==> src/rtl/i2s_rx_param.sv <==
// I2S / left-justified slave receiver: oversamples bck/lrck/data_in on mck and emits aligned stereo pairs.
// Latency: data_rdy SYNC_STAGES+2 mck after the right-LSB bck edge; no backpressure, each pair is a 1-mck pulse.
module i2s_rx_param #(
    parameter int DATA_W      = 24,
    parameter int SLOT_W      = 32,
    parameter int FMT         = 0,
    parameter int SYNC_STAGES = 2
) (
    input  logic              mck,
    input  logic              rst_n,
    input  logic              bck,
    input  logic              lrck,
    input  logic              data_in,
    output logic [DATA_W-1:0] left_out,
    output logic [DATA_W-1:0] right_out,
    output logic              data_rdy,
    output logic [6:0]        count,
    output logic              frame_err
);

    typedef enum logic [1:0] {WAIT_SYNC, SHIFT, PAD} state_t;

    localparam logic [6:0] SLOT_C = 7'(SLOT_W);
    // Count value at which the last data bit has been shifted in.
    localparam logic [6:0] DONE_C = 7'(DATA_W - FMT);

    logic [SYNC_STAGES-1:0] bck_sync, lrck_sync, data_sync;
    logic                   bck_s, lrck_s, data_s;
    logic                   bck_d, lrck_q, bck_rise, lr_edge;

    state_t            state, state_n;
    logic [6:0]        count_n, count_inc;
    logic [DATA_W-1:0] sreg, sreg_n, left_hold, left_hold_n, shifted;
    logic              chan, chan_n;
    logic              left_vld, left_vld_n;
    logic              commit, commit_n;
    logic              err_n;

    always_ff @(posedge mck) begin
        if (!rst_n) begin
            bck_sync  <= '0;
            lrck_sync <= '0;
            data_sync <= '0;
        end else begin
            bck_sync  <= {bck_sync[SYNC_STAGES-2:0], bck};
            lrck_sync <= {lrck_sync[SYNC_STAGES-2:0], lrck};
            data_sync <= {data_sync[SYNC_STAGES-2:0], data_in};
        end
    end

    assign bck_s    = bck_sync[SYNC_STAGES-1];
    assign lrck_s   = lrck_sync[SYNC_STAGES-1];
    assign data_s   = data_sync[SYNC_STAGES-1];
    assign bck_rise = bck_s & ~bck_d;
    assign lr_edge  = lrck_s != lrck_q;

    assign count_inc = (count < SLOT_C) ? count + 7'd1 : count;
    assign shifted   = {sreg[DATA_W-2:0], data_s};

    always_comb begin
        state_n     = state;
        count_n     = count;
        sreg_n      = sreg;
        chan_n      = chan;
        left_hold_n = left_hold;
        left_vld_n  = left_vld;
        commit_n    = 1'b0;
        err_n       = 1'b0;
        if (bck_rise) begin
            if (lr_edge) begin
                // A slot boundary always wins, even when count has just reached SLOT_W.
                if (state == SHIFT) begin
                    err_n = 1'b1;
                end
                state_n = SHIFT;
                count_n = '0;
                chan_n  = lrck_s;
                if (!lrck_s) begin
                    left_vld_n = 1'b0;
                end
                if (FMT == 1) begin
                    sreg_n = shifted;
                end
            end else begin
                case (state)
                    WAIT_SYNC: count_n = '0;
                    SHIFT: begin
                        count_n = count_inc;
                        sreg_n  = shifted;
                        if (count_inc == DONE_C) begin
                            state_n = PAD;
                            if (!chan) begin
                                left_hold_n = shifted;
                                left_vld_n  = 1'b1;
                            end else begin
                                commit_n   = left_vld;
                                left_vld_n = 1'b0;
                            end
                        end
                    end
                    PAD: begin
                        if (count_inc == SLOT_C) begin
                            err_n   = 1'b1;
                            state_n = WAIT_SYNC;
                            count_n = '0;
                        end else begin
                            count_n = count_inc;
                        end
                    end
                    default: state_n = WAIT_SYNC;
                endcase
            end
        end
    end

    always_ff @(posedge mck) begin
        if (!rst_n) begin
            state     <= WAIT_SYNC;
            count     <= '0;
            sreg      <= '0;
            chan      <= 1'b0;
            left_hold <= '0;
            left_vld  <= 1'b0;
            commit    <= 1'b0;
            bck_d     <= 1'b0;
            lrck_q    <= 1'b0;
            left_out  <= '0;
            right_out <= '0;
            data_rdy  <= 1'b0;
            frame_err <= 1'b0;
        end else begin
            state     <= state_n;
            count     <= count_n;
            sreg      <= sreg_n;
            chan      <= chan_n;
            left_hold <= left_hold_n;
            left_vld  <= left_vld_n;
            commit    <= commit_n;
            bck_d     <= bck_s;
            if (bck_rise) begin
                lrck_q <= lrck_s;
            end
            frame_err <= err_n;
            data_rdy  <= commit;
            // sreg is stable here: mck runs at least 4x bck, so no rise follows the completing one.
            if (commit) begin
                left_out  <= left_hold;
                right_out <= sreg;
            end
        end
    end

endmodule

==> config.mk <==
export PLATFORM = ihp-sg13g2
export DESIGN_NAME = i2s_rx_param
export DESIGN_NICKNAME = d
export VERILOG_FILES = /design/src/rtl/i2s_rx_param.sv
export SDC_FILE = /design/constraint.sdc
export NUM_CORES = 1
export LEC_CHECK = 0
export ABC_CLOCK_PERIOD_IN_PS = 1290
export BUFFER_PORTS_ARGS = -buffer_cell sg13g2_buf_2
export CORE_MARGIN = 20
export CORE_UTILIZATION = 25
export DETAILED_ROUTE_END_ITERATION = 10
export GPL_TIMING_DRIVEN = 0
export PLACE_DENSITY = 0.52
export SLEW_MARGIN = 20
export SYNTH_ARGS = -nofsm -noshare
export SYNTH_HDL_FRONTEND = slang
export SYNTH_SLANG_ARGS = --single-unit
==> constraint.sdc <==
create_clock -name mck -period 1.29 [get_ports mck]
set_input_delay 0.258 -clock mck [delete_from_list [all_inputs] [get_ports mck]]
set_output_delay 0.258 -clock mck [all_outputs]
set_load 0.005 [all_outputs]
==> Word-level counts from Yosys, hierarchy flattened <==
Cells that the tools add are included.
{ "totals": {"regBits": 118, "input_bits": 5, "output_inout_bits": 57, "word_cells": 64} }
{ "op_classes": {"addsub": 1, "order_cmp": 1, "eq_ne": 9, "mux": 17, "n_bitwise": 8, "reduce_logical": 12} }
{ "ops": {"columns": ["operator", "n"], "rows": [
  ["7-bit two-way mux", 3],
  ["7-bit case mux with 3 select lines", 1],
  ["1-bit two-way mux", 9],
  ["4-bit AND reduction", 2],
  ["7-bit by 1-bit adder with 7-bit output (second input constant)", 1],
  ["7-bit by 5-bit equality test with 1-bit output (second input constant)", 1],
  ["7-bit by 6-bit equality test with 1-bit output (second input constant)", 1],
  ["7-bit by 6-bit < comparator with 1-bit output (second input constant)", 1],
  ["1-bit inverter", 7],
  ["2-bit two-way mux", 3],
  ["2-bit case mux with 3 select lines", 1],
  ["2-bit AND reduction", 3],
  ["6-bit OR reduction", 1],
  ["5-bit AND reduction", 1],
  ["2-bit != test (second input constant)", 2],
  ["2-bit nonzero test", 2],
  ["4-bit nonzero test", 1],
  ["3-bit by 2-bit != test with 1-bit output (second input constant)", 1],
  ["3-bit != test (second input constant)", 1],
  ["3-bit AND reduction", 1],
  ["2-bit by 1-bit equality test with 1-bit output (second input constant)", 1],
  ["2-bit equality test (second input constant)", 1],
  ["2-bit logical NOT", 1],
  ["1-bit AND", 1],
  ["1-bit != test", 1]
]} }

==> Logic depth before layout (Yosys ltp) <==
Gate-level depths: netlist of run 1.
{ "logic_depth": {"depth_word": 6, "depth_mapped": 9, "mapped_depth_nobuf": 5} }

==> Least setup slack after synthesis of run 1 <==
OpenSTA, ideal clock, no wires.
{ "synth_timing": {"kind": "register to register", "startpoint": "register lrck_sync[1]", "endpoint": "register left_hold[18]", "setup_ns": 0.126, "arrival_time_ns": 1.064, "required_ns": 1.164, "setup_slack_ns": 0.100, "path_stages_with_launch": 10, "n_path_buf": 4, "synth_period_minus_slack_ns": 1.190, "cell_sequence": "dfrbpq_1 buf_8 xnor2_1 nand3_1 buf_1 nor4_2 buf_8 buf_8 nand2_1 a21oi_1"} }
{ "synth_via": {"elab_chain_len": 3} }
{ "synth_rtl": {"columns": ["item", "line_no", "text"], "rows": [
  ["from (decl)", "27", "logic [SYNC_STAGES-1:0] bck_sync, lrck_sync, data_sync;"],
  ["from (signal assigned)", "46", "lrck_sync <= {lrck_sync[SYNC_STAGES-2:0], lrck};"],
  ["1-bit != test", "55", "assign lr_edge = lrck_s != lrck_q;"],
  ["1-bit inverter (no source line)", null, null],
  ["5-bit AND reduction (no source line)", null, null],
  ["to (signal assigned)", "136", "left_hold <= left_hold_n;"],
  ["to (decl)", "33", "logic [DATA_W-1:0] sreg, sreg_n, left_hold, left_hold_n, shifted;"]
]} }
No other way between the ends.
A chain may end at the register's enable or synchronous reset.

==> Worst setup path in the final report of run 1 <==
{ "layout_timing": {"startpoint": "register lrck_q", "endpoint": "register left_hold[14]"} }
{ "layout_via": {"elab_chain_len": 3} }
{ "layout_rtl": {"columns": ["item", "line_no", "text"], "rows": [
  ["from (decl)", "29", "logic bck_d, lrck_q, bck_rise, lr_edge;"],
  ["from (signal assigned)", "141", "lrck_q <= lrck_s;"],
  ["1-bit != test", "55", null],
  ["1-bit inverter (no source line)", null, null],
  ["5-bit AND reduction (no source line)", null, null]
]} }
No other way between the ends.

==> flow_summary.toml, run 1 <==
[yosys]
synth-compound-area-share = 0.0982
synth-xor-area-share = 0.00453
synth_top_flop_cell = "dfrbpq_1"
netlist_instances = 523
yosysWarnings = 1
synth.yosys.seq_area_share = 0.602
yosys.area.top_type = "dfrbpq_1"
synth_area_leaders = "dfrbpq_1 60%, a21oi_1 7.9%, nand2b_1 7.5%"
synth-seq-cells = 118
netlist_area_um2 = 9610
syn_avg_cell_area_um2 = 18.4
muxShareOfSynthArea = 0.0472
yosys.area.top_type_share = 0.602
synth_cell_types = 32
synth_comb_area_leader = "simple AND/OR/NAND/NOR gates"
synth-simple-area-share = 0.206

[timing]
tns_ps = 0
tightest_slew_ps = 282
rsz0062_at_grt = "true"
hold-worst-slack_ps = 46.8
slew_violations = 0
drv_fanout = 1
worst_slack_ps = 33.7
post-route-min-period_ps = 1260
setup_violations = 0
hold_violations = 0
slew_headroom = 0.887
period_share = 0.974
fmax_mhz = 796
skew_ps = 6.87

[run_status]
outcome = "complete, but fails checks"
violations = "fanout limit"

[layout]
drive_above_1_share = 0.226
nets = 808
final_util = 0.355
diodes = 0
design_area_um2 = 13400
syn2layout_area_growth_pct = 39.5

[die]
initial_core_util = 0.254
die_width_um = 236
io_pins = 62
die-area_um2 = 55700
fp.coreArea_um2 = 37800
rows = 51
die_h_um = 236
well_tap_count = 0

[pwr]
pwr-share-clk = 0.501
power_frac_seq = 0.486
p_leak_nw = 1600
switching_power_mw = 1.55
ir_drop_mv = 11.0
p_sw_frac = 0.152
power.share.combinational = 0.013
power-per-cell-area_nw_per_um2 = 765
internal_power_mw = 8.69

[critical_path]
cp_max_fo = 8
cpPeakStageDelay_ps = 210
crit_family = "buffers and inverters"
critPathLaunchType = "flop"
cp.arrival_ps = 1500
crit_buf_inv = 5
cp_cell_sequence = "xnor2_1, nand3_1, buf_2, nor4_2, buf_2, buf_8, buf_16, buf_16, nand2_2, a21oi_2"
cp_slowest_cell = "dfrbpq_2"
crit_path_end_kind = "flop"
required_ps = 1530
critical_path_class = "flop to flop"

[global_routing]
overflow = 0
grt_max_degree = 17
grtUsageTotal = 0.0501
antenna_found_initial = 0
grt_pass1_vias = 4466
grt_pass1_wl_um = 30800

[route]
detail_route.vias_per_cell = 5.07
drt_iter0_drc = 124
wl_per_cell_um = 25.1
drt_pass1_iterations = 4
drcViolationCount = 0
ant_nets = 0
vias = 4113
wl_um = 20400

[clock_tree]
htree_levels = 5
root_buffer = "buf_8"
clock_sinks = 118
numCtsBuffers = 49
clock_path_buffers = 3
clock_latency_ps = 370
clk_pin_slew_ps = 20
cts_tree = "built"
hold_buffers = 0

[place]
dp_hpwl_um = 15200
post-place-ws_ps = -675
dpl-instance-area_um2 = 11200
place.gp.congestion = 0.474
place.port_buffers = 61

[hold_path]
worstHoldPathType = "input pin to flop"

[flow_run]
maxCapViolations = 0
## per-layer routing
layer,vias to the layer above,GRT usage,routed length [µm],share of wire
Metal1,2298,-,-,-
Metal2,1775,0.122,11100,0.55
Metal3,40,0.0801,8860,0.43
Metal4,0,0.00268,413,0.020
Metal5,-,0,0,0
## cells by family (layout without fill, tap and decap cells)
kind of cell / after synthesis / count (layout)
mux: 25 / 25
compound gates: 101 / 101
simple gates: 231 / 231
buf+inv: 44 / 215
other cells: 1 / 118
xor+xnor: 3 / 3
flops: 118 / 118
## repair_timing
action                     CTS  global route
setup buffers               14             9
pin swaps                    9            18
gates resized for setup     54            34
setup endpoints to repair   67            61
## layout make-up
cell class | instances | area [µm²]
clock buffers | 49 | 1500
flip-flops and latches | 118 | 5790
tie cells | 118 | 856
clock inverters | 10 | 54.4
inverters | 7 | 38.1
repair buffers | 116 | 1200
multi-input cells | 360 | 3590
plain buffers | 33 | 368
fillers | 2441 | 24400
## cell usage after synthesis (4+ instances only)
| library cell | n |
|---|---|
| nor2_1 | 13 |
| a21oi_1 | 84 |
| nor3_1 | 4 |
| inv_1 | 7 |
| buf_1 | 28 |
| nand2_1 | 83 |
| nand3_1 | 4 |
| dfrbpq_1 | 118 |
| buf_8 | 5 |
| mux2_1 | 25 |
| o21ai_1 | 9 |
| and2_1 | 33 |
| nand2b_1 | 79 |
| a22oi_1 | 4 |
## registers in the layout, indices dropped and copies added, names as in the netlist
| signal | cells |
|---|---|
| chan | 1 |
| sreg | 24 |
| frame_err | 1 |
| bck_d | 1 |
| right_out | 24 |
| data_sync | 2 |
| left_vld | 1 |
| left_hold | 24 |
| commit | 1 |
| lrck_sync | 2 |
| left_out | 24 |
| count | 7 |
| lrck_q | 1 |
| state | 2 |
| data_rdy | 1 |
| bck_sync | 2 |
## power groups by stage
stage | clock (mW) | combinational (mW) | sequential, mW
2_1_floorplan | 0 | 0.0819 | 5.01
3_3_place_gp | 0 | 0.114 | 5.01
3_5_place_dp | 0 | 0.127 | 5.01
4_1_cts | 5.20 | 0.131 | 4.97
5_1_grt | 5.40 | 0.153 | 4.97
6_report | 5.14 | 0.131 | 4.98
## cell usage in the layout, fill, tap and decap left out, types with 2 or more instances in the layout
master      n
nand2_1    63
buf_4       4
mux2_1     25
a22oi_1     4
a221oi_1    3
buf_8      39
and2_1     33
buf_16     22
nand4_1     2
buf_2      73
dfrbpq_1  114
inv_1      17
nor2_1     13
or3_1       2
xnor2_1     2
or2_1       2
tiehi     118
o21ai_1     9
nand3_1     4
a21oi_1    67
nand2_2    20
nor3_1      4
buf_1      60
nand2b_1   79
dfrbpq_2    4
nor2b_2     2
a21oi_2    17
or4_1       2
## through the flow
step | power, mW | std cells
4_1_cts | 10.3 | 806
2_1_floorplan | 5.09 | 640
3_5_place_dp | 5.14 | 734
5_1_grt | 10.5 | 811
6_report | 10.2 | 811
3_3_place_gp | 5.12 | 701
## worst reg2reg max path, stage by stage (launching register included)
cell,delay (ps)
dfrbpq_2,210
xnor2_1,110
nand3_1,100
buf_2,90
nor4_2,150
buf_2,130
buf_8,90
buf_16,80
buf_16,70
nand2_2,50
a21oi_2,70
## final timing paths
kind,startpoint,endpoint,slack [ps],depth (start not counted)
worst max-delay path,lrck_q$_SDFFE_PN0P_,left_hold[14]$_SDFFE_PN0P_,30,10
worst min-delay path,bck,bck_sync[0]$_SDFF_PN0_,50,2
worst max register to register,lrck_q$_SDFFE_PN0P_,left_hold[14]$_SDFFE_PN0P_,30,10
worst min register to register,lrck_sync[0]$_SDFF_PN0_,lrck_sync[1]$_SDFF_PN0_,260,1
(Power assumes the default switching activity.)
==> run 2, diff against run 1 <==
- ABC_AREA: default -> 1
==> run 2 against run 1 <==
The run ends with fanout limit, setup timing unresolved. Area after synthesis down 4.8%. Via count increased by 0.19%. Utilization rose by 1.1 points. Power grew 0.63%. Critical path depth unchanged. Global-route usage grew 0.11 points. Wire length is 1.5% lower. Sequential power about the same. Worst setup slack got worse by 74 ps.
==> flow_summary.toml, run 2 <==
[yosys]
synth-xor-area-share = 0.00317
synth-compound-area-share = 0.221
synth-seq-cells = 118
synth_comb_area_leader = "compound AO/OA/AOI/OAI gates"
synth_top_flop_cell = "dfrbpq_1"
yosys-top-cells-count = "118 x dfrbpq_1, 102 x o21ai_1, 86 x a21oi_1"
syn_avg_cell_area_um2 = 17.9
netlist_instances = 510
synth.yosys.seq_area_share = 0.632
netlist_area_um2 = 9140
yosysWarnings = 1
synth-simple-area-share = 0.0679
yosys.area.top_type_share = 0.632
muxShareOfSynthArea = 0
synth_most_common_cell = "dfrbpq_1"
yosys.area.top_type = "dfrbpq_1"
synth_area_leaders = "dfrbpq_1 63%, o21ai_1 10%, a21oi_1 8.5%"
synth_cell_types = 24

[pwr]
pwr-share-clk = 0.500
switching_power_mw = 1.59
power-per-cell-area_nw_per_um2 = 796
power.share.combinational = 0.016
p_leak_nw = 1480
ir_drop_mv = 17.8
power_frac_seq = 0.484
p_sw_frac = 0.154
internal_power_mw = 8.72

[timing]
rsz0062_at_grt = "true"
fmax_mhz = 752
tns_ps = -519
post-route-min-period_ps = 1330
period_share = 1.03
tightest_slew_ps = 252
hold_violations = 0
drv_fanout = 1
setup_violations = 20
skew_ps = 14.9
worst_slack_ps = -40.2
slew_violations = 0
slew_headroom = 0.899

[clock_tree]
root_buffer = "buf_8"
numCtsBuffers = 49
clock_latency_ps = 370
htree_levels = 5
hold_buffers = 0
cts_tree = "built"
clock_path_buffers = 3
clock_sinks = 118
clk_pin_slew_ps = 30

[die]
die-area_um2 = 53500
die_h_um = 231
rows = 49
die_width_um = 231
initial_core_util = 0.258
well_tap_count = 0
io_pins = 62
fp.coreArea_um2 = 35400

[route]
drcViolationCount = 0
drt_iter0_drc = 141
wl_um = 20100
wl_per_cell_um = 24.9
vias = 4121
ant_nets = 0
detail_route.vias_per_cell = 5.11
drt_pass1_iterations = 4

[critical_path]
critical_path_class = "flop to flop"
cp.arrival_ps = 1580
cp_slowest_cell = "dfrbpq_2"
crit_path_end_kind = "flop"
cpPeakStageDelay_ps = 180
critPathLaunchType = "flop"
cp_max_fo = 8
crit_path_frequent_cell = "nand3_1"
required_ps = 1540
cp_cell_sequence = "nand2_2, inv_4, nand3_1, nor3_2, nand3_1, buf_2, buf_4, buf_8, o21ai_1, a21oi_2"

[place]
place.port_buffers = 60
post-place-ws_ps = -547
place.gp.congestion = 0.523
dp_cells = 720
dp_hpwl_um = 14600

[global_routing]
overflow = 0
grt_pass1_wl_um = 30700
grt_max_degree = 17
antenna_found_initial = 0
grtUsageTotal = 0.0511
grt_pass1_vias = 4433

[layout]
final_cell_mix = "118 x tiehi, 110 x dfrbpq_1, 102 x o21ai_1"
fin_cells = 807
layout_commonest_cell = "tiehi"
fillers = 2266
final_util = 0.366
multi_input_area_um2 = 2730
seqCellArea_um2 = 5800
diodes = 0
syn2layout_area_growth_pct = 41.6
nets = 804
drive_above_1_share = 0.235

[run_status]
violations = "fanout limit, setup timing"
outcome = "complete, but fails checks"

[flow_run]
maxCapViolations = 0

[hold_path]
worstHoldPathType = "input pin to flop"
-- run 2: cell count changes after synthesis, moves of 20 or more --
cell,before,now
o21ai_1,9,102
and2_1,33,0
a21oi_2,0,20
nand2b_1,79,4
inv_1,7,68
nand2_1,83,40
mux2_1,25,0
-- run 2: worst paths after layout --
path                           startpoint                   endpoint  slack, ps  cells past startpoint
setup / recovery    count[2]$_SDFFE_PN0P_  left_hold[9]$_SDFFE_PN0P_        -40                     10
hold / removal                       lrck    lrck_sync[0]$_SDFF_PN0_         40                      3
setup reg to reg    count[2]$_SDFFE_PN0P_  left_hold[9]$_SDFFE_PN0P_        -40                     10
hold reg to reg   data_sync[0]$_SDFF_PN0_    data_sync[1]$_SDFF_PN0_        250                      2
-- run 2: layout make-up --
type / count / share of cell area
timing repair buffer: 122 / 0.0989
inverter: 68 / 0.0293
clock inverter: 10 / 0.00420
tie: 118 / 0.0661
sequential: 118 / 0.447
buffer: 33 / 0.0273
multi-input combinational: 289 / 0.211
clock buffer: 49 / 0.116
-- run 2: metal layers --
metal | track usage | vias up | wire (µm)
Metal5 | 0 | - | 0
Metal2 | 0.120 | 1818 | 10700
Metal1 | - | 2272 | -
Metal4 | 0 | 0 | 113
Metal3 | 0.0874 | 31 | 9230
-- run 2: critical path: cells and delay by family (launching register included) --
family | cells | cell delay (ps)
DFF | 1 | 180
AOI/OAI and AO/OA | 2 | 200
and+or+nand+nor | 4 | 470
buffers and inverters | 4 | 350
-- run 2: timing repair --
item	in CTS	in global routing
setup endpoints to repair	73	66
gates resized for setup	53	21
cloned	0	0
setup buffers	27	10
pin swaps	26	17
endpoints found under the hold margin	0	0
-- run 2: metrics by stage --
stage	cell area, µm²	hold slack, ps	power (mW)
floorplan	9990	241	5.13
global placement	10500	246	5.17
detailed placement	10800	246	5.18
CTS	12800	14.2	10.4
global route	13000	12.8	10.6
finish	13000	40.2	10.3
-- run 2: kinds of logic after synthesis --
logic type      after synthesis
compound gates              210
xor+xnor                      2
buf+inv                     102
flops                       118
other cells                   1
simple gates                 77
-- run 2: power by group through the flow --
stage	clock network [mW]	logic (mW)	registers, mW
after floorplan	0	0.102	5.03
after global placement	0	0.136	5.03
after detailed placement	0	0.148	5.03
after CTS	5.22	0.154	4.99
after global routing	5.44	0.187	4.99
final	5.15	0.162	4.99
==> run 3, diff against run 2 <==
- RECOVER_POWER: default -> 50
==> run 3 against run 2 <==
The flow still finishes with violations (fanout limit, setup timing). Clock power about the same. Global-route usage is the same. Wire length fell by 0.35%. Utilization decreased by 0.28 points. Die area stayed put. Sequential power about the same. Critical endpoint unchanged. Largest cell class unchanged. Largest power group unchanged.
==> flow_summary.toml, run 3 (synthesis gave the netlist of run 2 again) <==
[timing]
skew_ps = 14.7
tns_ps = -549
fmax_mhz = 752
tightest_slew_ps = 253
hold-worst-slack_ps = 39.9
slew_headroom = 0.899
drv_fanout = 1
worst_slack_ps = -39.4
slew_violations = 0
period_share = 1.03
post-route-min-period_ps = 1330
rsz0062_at_grt = "true"
setup_violations = 20
hold_violations = 0

[route]
drt_iter0_drc = 138
drcViolationCount = 0
wl_per_cell_um = 24.8
drt_pass1_iterations = 5
detail_route.vias_per_cell = 5.13
ant_nets = 0
vias = 4138
wl_um = 20000

[layout]
nets = 804
drive_above_1_share = 0.167
diodes = 0
fillers = 2285
multi_input_area_um2 = 2730
syn2layout_area_growth_pct = 40.5
seqCellArea_um2 = 5800
final_cell_mix = "118 x buf_1, 118 x tiehi, 110 x dfrbpq_1"

[clock_tree]
htree_levels = 5
clock_sinks = 118
clk_pin_slew_ps = 30
root_buffer = "buf_8"
numCtsBuffers = 49
cts_tree = "built"
clock_latency_ps = 370
hold_buffers = 0
clock_path_buffers = 3

[die]
die-area_um2 = 53500
rows = 49
fp.coreArea_um2 = 35400
die_h_um = 231
io_pins = 62
die_width_um = 231
initial_core_util = 0.258
well_tap_count = 0

[global_routing]
grtUsageTotal = 0.0511
overflow = 0
antenna_found_initial = 0
grt_max_degree = 17
grt_pass1_vias = 4433
grt_pass1_wl_um = 30700

[pwr]
power.share.combinational = 0.016
power_frac_seq = 0.485
ir_drop_mv = 19.6
switching_power_mw = 1.59
pwr-share-clk = 0.500
internal_power_mw = 8.72
power-per-cell-area_nw_per_um2 = 802
p_sw_frac = 0.154
p_leak_nw = 1480

[hold_path]
hold_depth = 3
hold_start = "lrck"
worstHoldPathType = "input pin to flop"

[critical_path]
cp_max_fo = 8
required_ps = 1540
r2r_start = "count[2]$_SDFFE_PN0P_"
critical_path_class = "flop to flop"
critPathLaunch = "count[2]$_SDFFE_PN0P_"
critPathLaunchType = "flop"
cp.arrival_ps = 1580
crit_path_end_kind = "flop"
reg2reg_depth = 10

[run_status]
violations = "fanout limit, setup timing"
outcome = "complete, but fails checks"

[place]
dp_hpwl_um = 14600
place.gp.congestion = 0.523
place.port_buffers = 60

[flow_run]
maxCapViolations = 0
run 3: cell types whose count changed in the layout (fill, tap and decap cells not counted):
cell	change
buf_1	+55
buf_2	-55
run 3: path summary, 6_finish.rpt:
| kind | end | slack (ps) |
|---|---|---|
| setup / recovery | left_hold[9]$_SDFFE_PN0P_ | -40 |
| hold / removal | lrck_sync[0]$_SDFF_PN0_ | 40 |
| setup reg to reg | left_hold[9]$_SDFFE_PN0P_ | -40 |
| hold reg to reg | data_sync[1]$_SDFF_PN0_ | 250 |
run 3: final cells by class:
| cell class | instances | share of cell area |
|---|---|---|
| multi-input combinational | 289 | 0.212 |
| buffer | 33 | 0.0272 |
| inverter | 68 | 0.0295 |
| timing repair buffer | 122 | 0.0922 |
| clock buffer | 49 | 0.117 |
| tie | 118 | 0.0666 |
| sequential | 118 | 0.451 |
| clock inverter | 10 | 0.00424 |
run 3: power by group through the flow:
| stage | Clock [mW] | Sequential (mW) | Combinational [mW] |
|---|---|---|---|
| CTS | 5.22 | 4.99 | 0.154 |
| finish | 5.15 | 4.99 | 0.162 |
| global route | 5.44 | 4.99 | 0.186 |
| global placement | 0 | 5.03 | 0.136 |
| detailed placement | 0 | 5.03 | 0.148 |
| floorplan | 0 | 5.03 | 0.102 |
run 3: timing repair:
action / in CTS / in global routing
setup buffers: 27 / 10
resized for setup: 53 / 21
pin swaps: 26 / 17
endpoints found under the setup margin: 73 / 66
run 3: critical path, cell delays in order (launching register included):
cell	delay [ps]
dfrbpq_2	180
nand2_2	70
inv_4	40
nand3_1	110
nor3_2	180
nand3_1	110
buf_2	130
buf_4	100
buf_8	80
o21ai_1	150
a21oi_2	50
run 3: routing by layer:
metal | GRT usage | vias up | part of all wire | routed length, µm
Metal1 | - | 2275 | - | -
Metal2 | 0.120 | 1826 | 0.53 | 10600
Metal3 | 0.0874 | 37 | 0.46 | 9230
Metal4 | 0 | 0 | 0.0079 | 158
Metal5 | 0 | - | 0 | 0
run 3: metrics by stage:
stage | instance area [µm²] | setup slack [ps] | cells | util | power (mW)
2_1_floorplan | 9990 | 144 | 627 | - | 5.13
3_3_place_gp | 10500 | -119 | 687 | 0.298 | 5.17
3_5_place_dp | 10800 | -547 | 720 | 0.305 | 5.18
4_1_cts | 12800 | -86.9 | 805 | 0.363 | 10.4
5_1_grt | 12900 | -154 | 807 | 0.363 | 10.6
6_report | 12900 | -39.4 | 807 | 0.363 | 10.3
